This run uses the ASAP7 PDK with modified .lib files. The gates' delay, capacitance and power values were changed, so the results differ from those of the original ASAP7. The other PDK files (.lef, .gds, wire RC) are unchanged.

## src/rtl/const_div_seq.sv

```systemverilog
// ============================================================================
// Module   : const_div_seq
// Purpose  : Sequential unsigned divide-by-constant using a radix-2^CHUNK
//            remainder recurrence behind valid/ready handshakes.
//            Define CONST_DIV_REM_EN to expose the remainder port out_rem.
// Revision : 1.0 - initial release
// ============================================================================
`default_nettype none

module const_div_seq #(
   parameter int WIDTH   = 60,
   parameter int DIVISOR = 113,
   parameter int CHUNK   = 4,
   localparam int RW     = $clog2(DIVISOR),
   localparam int ITER   = WIDTH / CHUNK
) (
   input  logic             clk,
   input  logic             rst,
   input  logic             in_valid,
   output logic             in_ready,
   input  logic [WIDTH-1:0] in_data,
   output logic             out_valid,
   input  logic             out_ready,
`ifdef CONST_DIV_REM_EN
   output logic [RW-1:0]    out_rem,
`endif
   output logic [WIDTH-1:0] out_quot
);

   localparam int TW = RW + CHUNK;
   localparam int CW = (ITER > 1) ? $clog2(ITER) : 1;

   typedef enum logic [1:0] {
      IDLE = 2'd0,
      RUN  = 2'd1,
      DONE = 2'd2
   } state_t;

   state_t           r_state;
   state_t           w_state_nxt;
   logic [WIDTH-1:0] r_sreg;
   logic [WIDTH-1:0] r_quot;
   logic [RW-1:0]    r_rem;
   logic [CW-1:0]    r_cnt;

   logic [TW-1:0]    w_t;
   logic [TW-1:0]    w_sub;
   logic [CHUNK-1:0] w_digit;
   logic [RW-1:0]    w_rem;

   // t < DIVISOR*2^CHUNK because rem < DIVISOR, so the digit always fits.
   assign w_t = {r_rem, r_sreg[WIDTH-1 -: CHUNK]};

   // Constant-compare tree: largest k with k*DIVISOR <= t.
   always_comb begin
      w_digit = '0;
      w_sub   = '0;
      for (int k = 1; k < (1 << CHUNK); k++) begin
         if (w_t >= TW'(k * DIVISOR)) begin
            w_digit = CHUNK'(k);
            w_sub   = TW'(k * DIVISOR);
         end
      end
      w_rem = RW'(w_t - w_sub);
   end

   always_ff @(posedge clk or posedge rst) begin
      if (rst) begin
         r_state <= IDLE;
      end else begin
         r_state <= w_state_nxt;
      end
   end

   always_comb begin
      w_state_nxt = r_state;
      case (r_state)
         IDLE:    if (in_valid) w_state_nxt = RUN;
         RUN:     if (r_cnt == CW'(ITER - 1)) w_state_nxt = DONE;
         DONE:    if (out_ready) w_state_nxt = IDLE;
         default: w_state_nxt = IDLE;
      endcase
   end

   always_ff @(posedge clk or posedge rst) begin
      if (rst) begin
         r_sreg <= '0;
         r_quot <= '0;
         r_rem  <= '0;
         r_cnt  <= '0;
      end else if (r_state == IDLE) begin
         if (in_valid) begin
            r_sreg <= in_data;
            r_quot <= '0;
            r_rem  <= '0;
            r_cnt  <= '0;
         end
      end else if (r_state == RUN) begin
         r_sreg <= r_sreg << CHUNK;
         r_quot <= (r_quot << CHUNK) | WIDTH'(w_digit);
         r_rem  <= w_rem;
         r_cnt  <= r_cnt + 1'b1;
      end
   end

   assign in_ready  = (r_state == IDLE);
   assign out_valid = (r_state == DONE);
   assign out_quot  = r_quot;
`ifdef CONST_DIV_REM_EN
   assign out_rem   = r_rem;
`endif

endmodule

`default_nettype wire
```

## config.mk

```make
export PLATFORM = asap7
export DESIGN_NAME = const_div_seq
export DESIGN_NICKNAME = d
export VERILOG_FILES = /design/src/rtl/const_div_seq.sv
export SDC_FILE = /design/constraint.sdc
export NUM_CORES = 1
export LEC_CHECK = 0
export BUFFER_PORTS_ARGS = -buffer_cell BUFx3_ASAP7_75t_R
export CORE_UTILIZATION = 45
export CORNER = TC
export DETAILED_ROUTE_END_ITERATION = 8
export PLACE_DENSITY_LB_ADDON = 0.1
export SLEW_MARGIN = 20
export SYNTH_ARGS = -nofsm -noshare
export SYNTH_HDL_FRONTEND = slang
export SYNTH_SLANG_ARGS = --single-unit
export TC_NLDM_LIB_FILES = /design/modified/asap7sc7p5t_AO_RVT_TT_nldm_211120.lib /design/modified/asap7sc7p5t_INVBUF_RVT_TT_nldm_220122.lib /design/modified/asap7sc7p5t_OA_RVT_TT_nldm_211120.lib /design/modified/asap7sc7p5t_SIMPLE_RVT_TT_nldm_211120.lib /design/modified/asap7sc7p5t_SEQ_RVT_TT_nldm_220123.lib
```

## constraint.sdc

```tcl
# times in ps, capacitances in fF
create_clock -name clk -period 620 [get_ports clk]
set_clock_uncertainty 20 [all_clocks]
set_input_delay 31 -clock clk [delete_from_list [all_inputs] [get_ports clk]]
set_output_delay 31 -clock clk [all_outputs]
set_load 5 [all_outputs]
```

## asap7_excerpts/config.mk

```make
# Excerpt of asap7/config.mk
# A value set with ?= is a default, which the design's own settings replace.
export DONT_USE_CELLS          = *x1p*_ASAP7* *xp*_ASAP7*
export DONT_USE_CELLS          += SDF* ICG*
export IO_PLACER_H             ?= M4
export IO_PLACER_V             ?= M5
export MIN_ROUTING_LAYER       ?= M2
export MIN_CLK_ROUTING_LAYER   ?= M4
export MAX_ROUTING_LAYER       ?= M7
```

## asap7_excerpts/tech.lef

```lef
# Excerpt of asap7/lef/asap7_tech_1x_201209.lef
LAYER M2
  TYPE ROUTING ;
  DIRECTION HORIZONTAL ;
  WIDTH 0.018 ;
  PITCH 0.045 0.036 ;
END M2
LAYER M3
  TYPE ROUTING ;
  DIRECTION VERTICAL ;
  PITCH 0.036 ;
  WIDTH 0.018 ;
END M3
LAYER M4
  TYPE ROUTING ;
  DIRECTION HORIZONTAL ;
  PITCH 0.048 ;
  WIDTH 0.024 ;
END M4
LAYER M5
  TYPE ROUTING ;
  DIRECTION VERTICAL ;
  PITCH 0.048 ;
  WIDTH 0.024 ;
END M5
LAYER M6
  TYPE ROUTING ;
  DIRECTION HORIZONTAL ;
  PITCH 0.064 ;
  WIDTH 0.032 ;
END M6
LAYER M7
  TYPE ROUTING ;
  DIRECTION VERTICAL ;
  PITCH 0.064 ;
  WIDTH 0.032 ;
  TYPE ROUTING ;
  DIRECTION VERTICAL ;
END M7
# Excerpt of asap7/lef/asap7sc7p5t_28_R_1x_220121a.lef
SITE asap7sc7p5t
  CLASS CORE ;
  SIZE 0.054 BY 0.270 ;
END asap7sc7p5t
```

## asap7_excerpts/setRC.tcl

```tcl
# Excerpt of asap7/setRC.tcl
# kohm/um and fF/um, for estimates until the routed wires are extracted.
set_layer_rc -layer M2 -resistance 4.62311E-02 -capacitance 1.84542E-01
set_layer_rc -layer M3 -resistance 3.63251E-02 -capacitance 1.53955E-01
set_layer_rc -layer M4 -resistance 2.03083E-02 -capacitance 1.89434E-01
set_layer_rc -layer M5 -resistance 1.93005E-02 -capacitance 1.71593E-01
set_layer_rc -layer M6 -resistance 1.18619E-02 -capacitance 1.76146E-01
set_layer_rc -layer M7 -resistance 1.25311E-02 -capacitance 1.47030E-01
set_wire_rc -signal -resistance 3.23151E-02 -capacitance 1.73323E-01
set_wire_rc -clock -resistance 5.13971E-02 -capacitance 1.44549E-01
```

## asap7_excerpts/modified/cells.lib

```liberty
/* modified .lib: these are not the original PDK's values */
/* Excerpt of the modified library that the flow read. Cells: for some kinds of gate, the type with
   the most instances after synthesis. Some cells of the worst setup path after layout are included.
   Delay tables are given for some arcs of that path, cut to the rows and columns near its slews and
   loads. Where several tables fit an arc's edges, the slowest sets its delay; tables that set no
   delay on this path are left out. The other tables are samples, cut to their first index points.
   All files have the units and conditions of the first. Other cells, attributes and tables are
   omitted. */
/* /design/modified/asap7sc7p5t_AO_RVT_TT_nldm_211120.lib (modified) */
library (asap7sc7p5t_AO_RVT_TT_nldm_211120) {
  delay_model : table_lookup;
  capacitive_load_unit (1,ff);
  leakage_power_unit : "1pW";
  time_unit : "1ps";
  voltage_unit : "1V";
  nom_voltage : 0.7;
  lu_table_template (delay_template_7x7_x1) {
    variable_1 : input_net_transition;
    variable_2 : total_output_net_capacitance;
  }
  power_lut_template (power_template_7x7_x1) {
    variable_1 : input_transition_time;
    variable_2 : total_output_net_capacitance;
  }
  cell (AO21x2_ASAP7_75t_R) {
    area : 0.10206;
    pin (Y) {
      direction : output;
      function : "(A1 * A2) + (B)";
      timing () {
        related_pin : "A2";
        timing_sense : positive_unate;
        timing_type : combinational;
        cell_fall (delay_template_7x7_x1) {
          index_1 ("20, 40");
          index_2 ("1.44, 2.88, 5.76");
          values ( \
            "21.562, 24.2255, 28.6283", \
            "26.1423, 28.7965, 33.1838" \
          );
        }
      }
    }
    pin (A1) {
      direction : input;
      capacitance : 0.472888;
      rise_capacitance : 0.472888;
      fall_capacitance : 0.466451;
    }
    pin (A2) {
      direction : input;
      capacitance : 0.48603;
      rise_capacitance : 0.48603;
      fall_capacitance : 0.485688;
    }
    pin (B) {
      direction : input;
      capacitance : 0.486579;
      rise_capacitance : 0.480425;
      fall_capacitance : 0.486579;
    }
  }
  cell (AO32x1_ASAP7_75t_R) {
    area : 0.11664;
    leakage_power () {
      value : 77.3162;
    }
    pin (Y) {
      direction : output;
      function : "(A1 * A2 * A3) + (B1 * B2)";
      internal_power () {
        related_pin : "B2";
        when : "(!A1 * !A2 * !A3 * B1)";
        rise_power (power_template_7x7_x1) {
          index_1 ("5, 10");
          index_2 ("0.72, 1.44, 2.88");
          values ( \
            "0.0852684, 0.088361, 0.0915473", \
            "0.0831735, 0.0862304, 0.0894972" \
          );
        }
      }
    }
    pin (A1) {
      direction : input;
      capacitance : 0.427039;
      rise_capacitance : 0.423734;
      fall_capacitance : 0.427039;
    }
    pin (A2) {
      direction : input;
      capacitance : 0.354341;
      rise_capacitance : 0.354341;
      fall_capacitance : 0.351205;
    }
    pin (A3) {
      direction : input;
      capacitance : 0.395528;
      rise_capacitance : 0.395528;
      fall_capacitance : 0.391893;
    }
    pin (B1) {
      direction : input;
      capacitance : 0.376593;
      rise_capacitance : 0.376593;
      fall_capacitance : 0.376581;
    }
    pin (B2) {
      direction : input;
      capacitance : 0.340963;
      rise_capacitance : 0.340963;
      fall_capacitance : 0.336153;
    }
  }
}
/* /design/modified/asap7sc7p5t_INVBUF_RVT_TT_nldm_220122.lib (modified) */
library (asap7sc7p5t_INVBUF_RVT_TT_nldm_211120) {
  lu_table_template (delay_template_7x7_x1) {
    variable_1 : input_net_transition;
    variable_2 : total_output_net_capacitance;
  }
  power_lut_template (power_template_7x7_x1) {
    variable_1 : input_transition_time;
    variable_2 : total_output_net_capacitance;
  }
  cell (BUFx2_ASAP7_75t_R) {
    area : 0.0729;
    leakage_power () {
      value : 80.4913;
    }
    pin (Y) {
      direction : output;
      function : "A";
      timing () {
        related_pin : "A";
        timing_sense : positive_unate;
        timing_type : combinational;
        cell_rise (delay_template_7x7_x1) {
          index_1 ("5, 10");
          index_2 ("1.44, 2.88, 5.76");
          values ( \
            "13.5399, 16.1908, 20.9678", \
            "14.9612, 17.5564, 22.4209" \
          );
        }
      }
      internal_power () {
        related_pin : "A";
        rise_power (power_template_7x7_x1) {
          index_1 ("5, 10, 20");
          index_2 ("1.44, 2.88");
          values ( \
            "0.206814, 0.216704", \
            "0.202476, 0.211545", \
            "0.193448, 0.199237" \
          );
        }
      }
    }
    pin (A) {
      direction : input;
      capacitance : 0.475508;
      rise_capacitance : 0.475508;
      fall_capacitance : 0.475465;
    }
  }
  cell (INVx1_ASAP7_75t_R) {
    area : 0.04374;
    leakage_power () {
      value : 19.4403;
    }
    pin (Y) {
      direction : output;
      function : "!A";
      timing () {
        related_pin : "A";
        timing_sense : negative_unate;
        timing_type : combinational;
        cell_rise (delay_template_7x7_x1) {
          index_1 ("5, 10, 20");
          index_2 ("0.72, 1.44");
          values ( \
            "4.28243, 6.10158", \
            "5.3936, 7.20186", \
            "7.18778, 9.46653" \
          );
        }
      }
    }
    pin (A) {
      direction : input;
      capacitance : 0.607529;
      rise_capacitance : 0.607529;
      fall_capacitance : 0.607254;
    }
  }
}
/* /design/modified/asap7sc7p5t_OA_RVT_TT_nldm_211120.lib (modified) */
library (asap7sc7p5t_OA_RVT_TT_nldm_211120) {
  lu_table_template (delay_template_7x7_x1) {
    variable_1 : input_net_transition;
    variable_2 : total_output_net_capacitance;
  }
  cell (OA211x2_ASAP7_75t_R) {
    area : 0.11664;
    leakage_power () {
      value : 115.666;
    }
    pin (Y) {
      direction : output;
      function : "(A1 * B * C) + (A2 * B * C)";
    }
    pin (A1) {
      direction : input;
      capacitance : 0.434402;
      rise_capacitance : 0.429979;
      fall_capacitance : 0.434402;
    }
    pin (A2) {
      direction : input;
      capacitance : 0.460048;
      rise_capacitance : 0.459819;
      fall_capacitance : 0.460048;
    }
    pin (B) {
      direction : input;
      capacitance : 0.350493;
      rise_capacitance : 0.350493;
      fall_capacitance : 0.344919;
    }
    pin (C) {
      direction : input;
      capacitance : 0.359964;
      rise_capacitance : 0.359964;
      fall_capacitance : 0.352312;
    }
  }
  cell (OA221x2_ASAP7_75t_R) {
    area : 0.23328;
    pin (Y) {
      direction : output;
      function : "(A1 * B1 * C) + (A1 * B2 * C) + (A2 * B1 * C) + (A2 * B2 * C)";
      timing () {
        related_pin : "A1";
        timing_sense : positive_unate;
        timing_type : combinational;
        when : "(!A2 * B1 * B2 * C)";
        cell_fall (delay_template_7x7_x1) {
          index_1 ("10, 20");
          index_2 ("1.44, 2.88");
          values ( \
            "32.3905, 35.7934", \
            "34.5843, 37.9755" \
          );
        }
      }
    }
    pin (A1) {
      direction : input;
      capacitance : 0.770788;
      rise_capacitance : 0.770788;
      fall_capacitance : 0.763184;
    }
    pin (A2) {
      direction : input;
      capacitance : 0.826015;
      rise_capacitance : 0.826015;
      fall_capacitance : 0.811757;
    }
    pin (B1) {
      direction : input;
      capacitance : 0.754359;
      rise_capacitance : 0.754359;
      fall_capacitance : 0.747781;
    }
    pin (B2) {
      direction : input;
      capacitance : 0.812174;
      rise_capacitance : 0.812174;
      fall_capacitance : 0.799254;
    }
    pin (C) {
      direction : input;
      capacitance : 0.79933;
      rise_capacitance : 0.798859;
      fall_capacitance : 0.79933;
    }
  }
}
/* /design/modified/asap7sc7p5t_SIMPLE_RVT_TT_nldm_211120.lib (modified) */
library (asap7sc7p5t_SIMPLE_RVT_TT_nldm_211120) {
  lu_table_template (delay_template_7x7_x1) {
    variable_1 : input_net_transition;
    variable_2 : total_output_net_capacitance;
  }
  cell (AND2x2_ASAP7_75t_R) {
    area : 0.08748;
    leakage_power () {
      value : 65.9058;
    }
    pin (Y) {
      direction : output;
      function : "(A * B)";
      timing () {
        related_pin : "B";
        timing_sense : positive_unate;
        timing_type : combinational;
        cell_fall (delay_template_7x7_x1) {
          index_1 ("10, 20, 40");
          index_2 ("1.44, 2.88");
          values ( \
            "22.1468, 25.4762", \
            "26.0786, 29.3864", \
            "32.9909, 36.4135" \
          );
        }
      }
    }
    pin (A) {
      direction : input;
      capacitance : 0.604158;
      rise_capacitance : 0.604158;
      fall_capacitance : 0.587629;
    }
    pin (B) {
      direction : input;
      capacitance : 0.657902;
      rise_capacitance : 0.657531;
      fall_capacitance : 0.657902;
    }
  }
  cell (MAJx2_ASAP7_75t_R) {
    area : 0.13122;
    leakage_power () {
      value : 84.5556;
    }
    pin (Y) {
      direction : output;
      function : "(A * B) + (A * C) + (B * C)";
      timing () {
        related_pin : "B";
        timing_sense : positive_unate;
        timing_type : combinational;
        when : "(A * !C)";
        cell_fall (delay_template_7x7_x1) {
          index_1 ("10, 20");
          index_2 ("1.44, 2.88");
          values ( \
            "26.1228, 29.1992", \
            "28.6119, 31.7038" \
          );
        }
      }
    }
    pin (A) {
      direction : input;
      capacitance : 0.675308;
      rise_capacitance : 0.674897;
      fall_capacitance : 0.675308;
    }
    pin (B) {
      direction : input;
      capacitance : 1.27431;
      rise_capacitance : 1.26421;
      fall_capacitance : 1.27431;
    }
    pin (C) {
      direction : input;
      capacitance : 1.08368;
      rise_capacitance : 1.08368;
      fall_capacitance : 1.08274;
    }
  }
  cell (NAND2x1_ASAP7_75t_R) {
    area : 0.08748;
    leakage_power () {
      value : 68.4266;
    }
    pin (Y) {
      direction : output;
      function : "(!A) + (!B)";
      timing () {
        related_pin : "A";
        timing_sense : negative_unate;
        timing_type : combinational;
        cell_rise (delay_template_7x7_x1) {
          index_1 ("5, 10");
          index_2 ("0.72, 1.44, 2.88");
          values ( \
            "8.40545, 10.8065, 15.4895", \
            "9.79493, 12.2747, 16.9421" \
          );
        }
      }
    }
    pin (A) {
      direction : input;
      capacitance : 1.0595;
      rise_capacitance : 1.0595;
      fall_capacitance : 1.02075;
    }
    pin (B) {
      direction : input;
      capacitance : 1.05965;
      rise_capacitance : 1.05806;
      fall_capacitance : 1.05965;
    }
  }
  cell (NOR2x1_ASAP7_75t_R) {
    area : 0.08748;
    leakage_power () {
      value : 33.6457;
    }
    pin (Y) {
      direction : output;
      function : "(!A * !B)";
      timing () {
        related_pin : "A";
        timing_sense : negative_unate;
        timing_type : combinational;
        cell_rise (delay_template_7x7_x1) {
          index_1 ("5, 10");
          index_2 ("0.72, 1.44, 2.88");
          values ( \
            "10.7305, 13.9744, 20.3647", \
            "12.469, 15.7384, 22.162" \
          );
        }
      }
    }
    pin (A) {
      direction : input;
      capacitance : 0.991346;
      rise_capacitance : 0.954106;
      fall_capacitance : 0.991346;
    }
    pin (B) {
      direction : input;
      capacitance : 1.00701;
      rise_capacitance : 1.00701;
      fall_capacitance : 1.00456;
    }
  }
  cell (OR3x1_ASAP7_75t_R) {
    area : 0.08748;
    leakage_power () {
      value : 47.4175;
    }
    pin (Y) {
      direction : output;
      function : "(A) + (B) + (C)";
      timing () {
        related_pin : "A";
        timing_sense : positive_unate;
        timing_type : combinational;
        cell_rise (delay_template_7x7_x1) {
          index_1 ("5, 10, 20");
          index_2 ("0.72, 1.44");
          values ( \
            "8.64806, 10.6372", \
            "9.73726, 11.7227", \
            "11.606, 13.5962" \
          );
        }
      }
    }
    pin (A) {
      direction : input;
      capacitance : 0.680235;
      rise_capacitance : 0.680235;
      fall_capacitance : 0.677824;
    }
    pin (B) {
      direction : input;
      capacitance : 0.636021;
      rise_capacitance : 0.623004;
      fall_capacitance : 0.636021;
    }
    pin (C) {
      direction : input;
      capacitance : 0.63635;
      rise_capacitance : 0.622119;
      fall_capacitance : 0.63635;
    }
  }
  cell (TIEHIx1_ASAP7_75t_R) {
    area : 0.04374;
    leakage_power () {
      value : 0.543636;
    }
    pin (H) {
      direction : output;
      function : "1";
    }
  }
  cell (XNOR2x2_ASAP7_75t_R) {
    area : 0.16038;
    leakage_power () {
      value : 99.3455;
    }
    pin (Y) {
      direction : output;
      function : "(A * B) + (!A * !B)";
      timing () {
        related_pin : "B";
        timing_sense : negative_unate;
        timing_type : combinational;
        when : "!A";
        cell_fall (delay_template_7x7_x1) {
          index_1 ("5, 10");
          index_2 ("1.44, 2.88");
          values ( \
            "25.9384, 28.7157", \
            "27.066, 29.8175" \
          );
        }
      }
    }
    pin (A) {
      direction : input;
      capacitance : 1.02129;
      rise_capacitance : 1.01681;
      fall_capacitance : 1.02129;
    }
    pin (B) {
      direction : input;
      capacitance : 0.987365;
      rise_capacitance : 0.987365;
      fall_capacitance : 0.877559;
    }
  }
}
/* /design/modified/asap7sc7p5t_SEQ_RVT_TT_nldm_220123.lib (modified) */
library (asap7sc7p5t_SEQ_RVT_TT_nldm_220123) {
  lu_table_template (delay_template_7x7) {
    variable_1 : input_net_transition;
    variable_2 : total_output_net_capacitance;
  }
  power_lut_template (passive_power_template_7x1) {
    variable_1 : input_transition_time;
  }
  cell (DFFASRHQNx1_ASAP7_75t_R) {
    area : 0.37908;
    leakage_power () {
      value : 178.904;
    }
    pin (QN) {
      direction : output;
      function : "IQN";
      timing () {
        related_pin : "CLK";
        timing_sense : non_unate;
        timing_type : rising_edge;
        cell_fall (delay_template_7x7) {
          index_1 ("10, 20");
          index_2 ("11.52, 23.04");
          values ( \
            "106.074, 145.622", \
            "109.506, 149.056" \
          );
        }
      }
    }
    pin (CLK) {
      direction : input;
      capacitance : 0.523076;
      rise_capacitance : 0.523076;
      fall_capacitance : 0.521038;
      internal_power () {
        when : "(!D * !RESETN * !SETN * !QN)";
        rise_power (passive_power_template_7x1) {
          index_1 ("5, 10");
          values ( \
            "0.259004, 0.256185" \
          );
        }
      }
    }
    pin (D) {
      direction : input;
      capacitance : 0.634697;
      rise_capacitance : 0.634697;
      fall_capacitance : 0.631393;
    }
    pin (RESETN) {
      direction : input;
      capacitance : 0.835963;
      rise_capacitance : 0.835963;
      fall_capacitance : 0.833176;
    }
    pin (SETN) {
      direction : input;
      capacitance : 1.21978;
      rise_capacitance : 1.21728;
      fall_capacitance : 1.21978;
    }
    ff (IQN,IQNN) {
      clear : "!SETN";
      clocked_on : "CLK";
      next_state : "!D";
      preset : "!RESETN";
    }
  }
}
```

(results with the modified .lib)
### After elaboration in Yosys (flattened, before gate mapping)

Cells that the tools add are included.

* register bits after elaboration: 133
* latch bits: 0
* bits in writable memories: 0
* memory bits (read-only): 0
* bits of input ports: 64
* memories: 0

* add/subtract/negate cells: 2
* multiply operators: 0
* div/mod/pow operators: 0
* order comparisons: 15
* eq/ne operators: 6
* shifts and indexed selects: 0
* muxes and demuxes: 46
* bitwise gates (word level): 1
* reduce and logical (&&, ||, !) cells: 4

Operators by type and width (count)
* 60-bit two-way mux: 6
* 7-bit two-way mux: 18
* 11-bit greater-or-equal comparator (second input constant): 6
* 4-bit two-way mux: 16
* 60-bit by 4-bit bitwise OR with 60-bit output: 1
* 11-bit by 10-bit greater-or-equal comparator with 1-bit output (second input constant): 5
* 11-bit by 9-bit greater-or-equal comparator with 1-bit output (second input constant): 2
* 11-bit by 7-bit greater-or-equal comparator with 1-bit output (second input constant): 1
* 11-bit by 8-bit greater-or-equal comparator with 1-bit output (second input constant): 1
* 2-bit two-way mux: 4
* 7-bit subtractor: 1
* 2-bit case mux with 3 select lines: 1
* 4-bit by 1-bit adder with 4-bit output (second input constant): 1
* 4-bit equality test (second input constant): 1
* 2-bit != test (second input constant): 2
* 3-bit AND reduction: 1
* 2-bit by 1-bit equality test with 1-bit output (second input constant): 1
* 2-bit equality test (second input constant): 1
* 2-bit zero test: 1
* 2-bit by 1-bit != test with 1-bit output (second input constant): 1
* 2-bit AND reduction: 1
* 2-bit nonzero test: 1
* 1-bit two-way mux: 1

### Longest topological paths before layout

* word-level depth: 19
* depth in mapped cells: 16
* depth with buffers taken out: 14

### Least setup slack after synthesis

OpenSTA, ideal clock, no wires.

* path type: register to register
* start point: reg r_sreg[57]
* end point: reg r_rem[4]
* arrival time: 410.2 ps
* required time: 571.0 ps
* slack: 160.8 ps
* cell stages (with the launch flop): 16
* buffers on the path: 1
* period minus slack after synthesis: 459.2 ps
* path through: DFFASRHQNx1 BUFx4f AND3x1 OA211x2 OA211x2 OA222x2 AOI221x1 AO21x2 AND2x2 FAx1 INVx1 MAJx2 MAJx2 XNOR2x2 XNOR2x2 OAI22x1

* word-level cells in the longest chain between the ends: 19
* elaborated cells on any way between the ends: 33
* classes of those cells: 1 x add/sub; 15 x order compare; 17 x mux

RTL lines
* start: declaration: RTL line 41 `logic [WIDTH-1:0] r_sreg;`
* start signal: assignment: RTL line 93 `r_sreg <= in_data;`
* start signal: assignment: RTL line 99 `r_sreg <= r_sreg << CHUNK;`
* 11-bit by 7-bit greater-or-equal comparator with 1-bit output: RTL line 59 `if (w_t >= TW'(k * DIVISOR)) begin`
* 7-bit two-way mux (15 in a row): RTL line 59
* 7-bit subtractor (*): RTL line 64 `w_rem = RW'(w_t - w_sub);`
* 7-bit two-way mux (*): RTL line 98 `end else if (r_state == RUN) begin`
* 7-bit two-way mux (*): RTL line 91 `end else if (r_state == IDLE) begin`
* end signal: assignment: RTL line 101 `r_rem <= w_rem;`
* end: declaration: RTL line 43 `logic [RW-1:0] r_rem;`

Every way passes the cells marked *; elsewhere a longest branch is shown, timed or not. The select of a mux whose other input is x is not followed.
A chain may end at the register's enable or synchronous reset.

### Final worst setup path

* start point: reg r_sreg[59]
* end point: reg r_rem[4]

Same word-level chain as after synthesis.

### Cells and area after synthesis, for the excerpt's cell types

Cells by type
* DFFASRHQNx1: count 133, total area 50.418 um^2
* BUFx2: count 119, total area 8.675 um^2
* INVx1: count 79, total area 3.455 um^2
* AO32x1: count 66, total area 7.698 um^2
* OA211x2: count 66, total area 7.698 um^2
* NAND2x1: count 66, total area 5.774 um^2
* AND2x2: count 14, total area 1.225 um^2
* OR3x1: count 13, total area 1.137 um^2
* NOR2x1: count 8, total area 0.700 um^2
* XNOR2x2: count 7, total area 1.123 um^2
* MAJx2: count 4, total area 0.525 um^2
* AO21x2: count 2, total area 0.204 um^2
* OA221x2: count 1, total area 0.233 um^2
* TIEHIx1: count 1, total area 0.044 um^2
* other types (27): count 162, total area 18.735 um^2
* total: count 741, total area 107.644 um^2

### Slew, load and delay along the final worst setup path

Extracted parasitics: loads include the wires, and delays are computed at the effective capacitance, not at the whole load.

* path type: register to register
* launch clock arrival: 60.9 ps

Arcs
* DFFASRHQNx1: timing arc CLK->QN, edges rise->fall, input wire delay 0.0 ps, input slew 12.3 ps, fanout 17, load capacitance 13.39 fF, cell delay 112.5 ps, output arrival 173.4 ps
* OA211x2: timing arc C->Y, edges fall->fall, input wire delay 1.6 ps, input slew 111.9 ps, fanout 1, load capacitance 1.06 fF, cell delay 62.5 ps, output arrival 237.5 ps
* OA221x2: timing arc A1->Y, edges fall->fall, input wire delay 0.1 ps, input slew 14.5 ps, fanout 2, load capacitance 2.18 fF, cell delay 35.0 ps, output arrival 272.6 ps
* INVx1: timing arc A->Y, edges fall->rise, input wire delay 0.3 ps, input slew 15.8 ps, fanout 1, load capacitance 0.80 fF, cell delay 6.7 ps, output arrival 279.6 ps
* OA222x2: timing arc C1->Y, edges rise->rise, input wire delay 0.1 ps, input slew 7.4 ps, fanout 1, load capacitance 0.95 fF, cell delay 28.7 ps, output arrival 308.4 ps
* AOI221x1: timing arc B2->Y, edges rise->fall, input wire delay 0.1 ps, input slew 11.6 ps, fanout 3, load capacitance 2.37 fF, cell delay 18.5 ps, output arrival 326.9 ps
* AO21x2: timing arc A2->Y, edges fall->fall, input wire delay 0.5 ps, input slew 33.3 ps, fanout 5, load capacitance 4.95 fF, cell delay 30.2 ps, output arrival 357.6 ps
* AND2x2: timing arc B->Y, edges fall->fall, input wire delay 0.5 ps, input slew 18.8 ps, fanout 1, load capacitance 1.95 fF, cell delay 26.7 ps, output arrival 384.9 ps
* FAx1: timing arc CI->CON, edges fall->rise, input wire delay 0.2 ps, input slew 14.7 ps, fanout 2, load capacitance 1.71 fF, cell delay 25.6 ps, output arrival 410.7 ps
* INVx1: timing arc A->Y, edges rise->fall, input wire delay 0.1 ps, input slew 52.8 ps, fanout 1, load capacitance 1.46 fF, cell delay 12.2 ps, output arrival 423.0 ps
* MAJx2: timing arc B->Y, edges fall->fall, input wire delay 0.2 ps, input slew 13.8 ps, fanout 1, load capacitance 1.42 fF, cell delay 26.9 ps, output arrival 450.1 ps
* MAJx2: timing arc C->Y, edges fall->fall, input wire delay 0.2 ps, input slew 10.9 ps, fanout 2, load capacitance 2.40 fF, cell delay 27.1 ps, output arrival 477.4 ps
* XNOR2x2: timing arc B->Y, edges fall->rise, input wire delay 0.4 ps, input slew 16.5 ps, fanout 1, load capacitance 1.24 fF, cell delay 23.7 ps, output arrival 501.5 ps
* XNOR2x2: timing arc B->Y, edges rise->fall, input wire delay 0.1 ps, input slew 8.8 ps, fanout 1, load capacitance 1.08 fF, cell delay 26.1 ps, output arrival 527.7 ps
* OAI22x1: timing arc B2->Y, edges fall->rise, input wire delay 0.1 ps, input slew 8.1 ps, fanout 1, load capacitance 0.69 fF, cell delay 11.3 ps, output arrival 539.1 ps

* arrival time: 539.1 ps
* required time: 635.4 ps
* slack: 96.3 ps

(results with the modified .lib)
==> flow_summary.ini <==
[timing]
rsz0062_at_grt = false
max-slew-margin-rel = 0.481
tns_ps = 0
finalMaxSlewViolations = 0
clock.fmax_mhz = 1910
finalHoldViolations = 0
min_period_ps = 524
fin_crit_sh = 0.845
setup_viol = 0
tightest_slew_ps = 166

[clock_network]
numCtsBuffers = 17
clkTransAtPathRegs_ps = 12
cts_max_level = 4
cts.sinks = 133
root_buffer = BUFx4
cts_setup_buffers = 0
cts_tree = built
clkLatencyLatePin_ps = 61
cts_resized = 0
cts_hold_buf = 133
cts.path.max_buffers = 2

[route]
wl_per_cell_um = 1.92
ant_nets = 0
dr_wl_m3_mm = 1.15
first_iter_violations = 330
first_pass_iters = 4
via_count = 8077
dr_wl_m4_um = 177
avgViaCountPerCell = 6.99
drt-m2-wl_um = 805
route.final.wire_length_mm = 2.22
drcViolationCount = 0

[die]
die_area_sq_um = 305
io_pins = 126
die_w_um = 17.5
initial_core_util = 0.463
core_area_sq_um = 233
fp.dieH_um = 17.5
rows = 56

[global_routing]
grt_pass1_vias = 7492
grt-ovfl-total = 0
grt_pass1_wl_mm = 3.64
grt_max_degree = 91
grt.total_usage = 0.0901

[final_layout]
drive_gt1_frac = 0.411
layout_commonest_cell = BUFx2
area_growth_pct = 25.5
antenna_cells = 0
nets = 1097
final_cell_mix = 137 x BUFx2, 134 x BUFx3, 133 x DFFASRHQNx1, 133 x TIEHIx1, 78 x INVx1

[placed_design]
place_congestion = 0.562
dp_hpwl_mm = 1.47
portBuffers = 125

[worst_hold_path]
min-delay-path-class = in -> reg
worstHoldStart = in_data[1]

[power]
ir_drop_mv = 4.51
p_per_area_nw_per_um2 = 14300
p_leak_nw = 55.9
power_w = 0.00193

[setup_path]
crit_path_end_kind = flip-flop
critPathKind = reg -> reg
worst_ep_arrival_time_ps = 539
cp-startpoint = r_sreg[59]
crit_required_ps = 635
reg2reg_from = r_sreg[59]
path_max_fanout = 17
start_kind = flip-flop

[synth]
ys_ff_latch = 133
syn-cell-area_sq_um = 108
async_flop_share = 1.00
ys.flop_type = DFFASRHQNx1
syn_avg_cell_area_sq_um = 0.145
synthDistinctLibCells = 41
netlist_instances = 741
yosys_warnings = 1
synth_seq_area_share = 0.468

[flow_run]
cap_violations = 0

[status]
status = completed
-- synth_stat cells, types with 11 or more instances --
cell,number,area [sq um]
DFFASRHQNx1,133,50.4
BUFx2,119,8.68
OR3x1,13,1.14
OA21x2,13,1.33
AND2x2,14,1.22
NAND2x1,66,5.77
AO21x1,13,1.14
AOI21x1,60,7.00
INVx1,79,3.46
AO32x1,66,7.70
OA211x2,66,7.70
OR2x2,11,0.962
-- metrics by stage --
stage | util | setup slack [ps] | instance area (sq um) | std cells | hold slack, ps
final | 0.581 | 96.3 | 135 | 1156 | 4.44
after floorplan | - | 161 | 113 | 873 | 14.4
after detailed placement | 0.508 | 107 | 118 | 987 | 28.3
after CTS | 0.578 | 103 | 135 | 1151 | 0.326
after global routing | 0.581 | 85.9 | 135 | 1156 | 1.19
after global placement | 0.508 | 114 | 118 | 987 | 28.7
-- worst max-delay path: stages (launching register included) --
cell,delay (ps)
DFFASRHQNx1,113
OA211x2,63
OA221x2,35
INVx1,7
OA222x2,29
AOI221x1,18
AO21x2,30
AND2x2,27
FAx1,26
INVx1,12
MAJx2,27
MAJx2,27
XNOR2x2,24
XNOR2x2,26
OAI22x1,11
-- path summary, 6_finish.rpt --
check | cells after the start | endpoint | slack (ps)
hold / removal | 5 | r_sreg[1] | 4
setup / recovery | 14 | r_rem[4] | 96
max in group asynchronous | 7 | r_sreg[25] | 448
hold reg to reg | 1 | r_sreg[52] | 33
setup reg to reg | 14 | r_rem[4] | 96
min in group asynchronous | 6 | out_quot[39] | 7
-- logic make-up (layout without fill, tap and decap cells) --
group / Yosys count / count (layout) / synth area share
buf+inv: 212 / 383 / 0.128
simple gates: 137 / 137 / 0.116
fa+ha+maj: 5 / 5 / 0.00677
other cells: 1 / 133 / 0.000406
xor+xnor: 8 / 8 / 0.0121
flops: 133 / 133 / 0.468
compound gates: 245 / 245 / 0.268
-- power by group --
group          leakage, nW  internal (W)  switching, W
logic                 37.2      0.000559      0.000545
clock network         4.87      0.000207      0.000123
registers             13.8      0.000411     0.0000895
-- final cells by class --
| class | instances | area [sq um] |
|---|---|---|
| Sequential cell | 133 | 50.4 |
| Clock inverter | 10 | 1.76 |
| Fill cell | 1216 | 97.6 |
| Clock buffer | 21 | 4.77 |
| Tie cell | 133 | 5.82 |
| Inverter | 79 | 3.48 |
| Tap cell | 112 | 3.27 |
| Multi-Input combinational cell | 395 | 43.4 |
| Timing Repair Buffer | 273 | 22.2 |
-- routing by layer --
layer | vias to the layer above | GRT usage | part of all wire
M5 | 0 | 0.0270 | 0.038
M4 | 113 | 0.0224 | 0.080
M6 | 0 | 0 | 0
M1 | 2991 | - | -
M3 | 486 | 0.185 | 0.52
M2 | 4487 | 0.206 | 0.36
M7 | - | 0 | 0
-- flip-flops by register name, summed over array words and instances, names as in the netlist --
register	count
r_sreg	60
r_cnt	4
out_quot	60
r_rem	7
r_state	2
No activity file was read; power rests on OpenSTA's default activity.
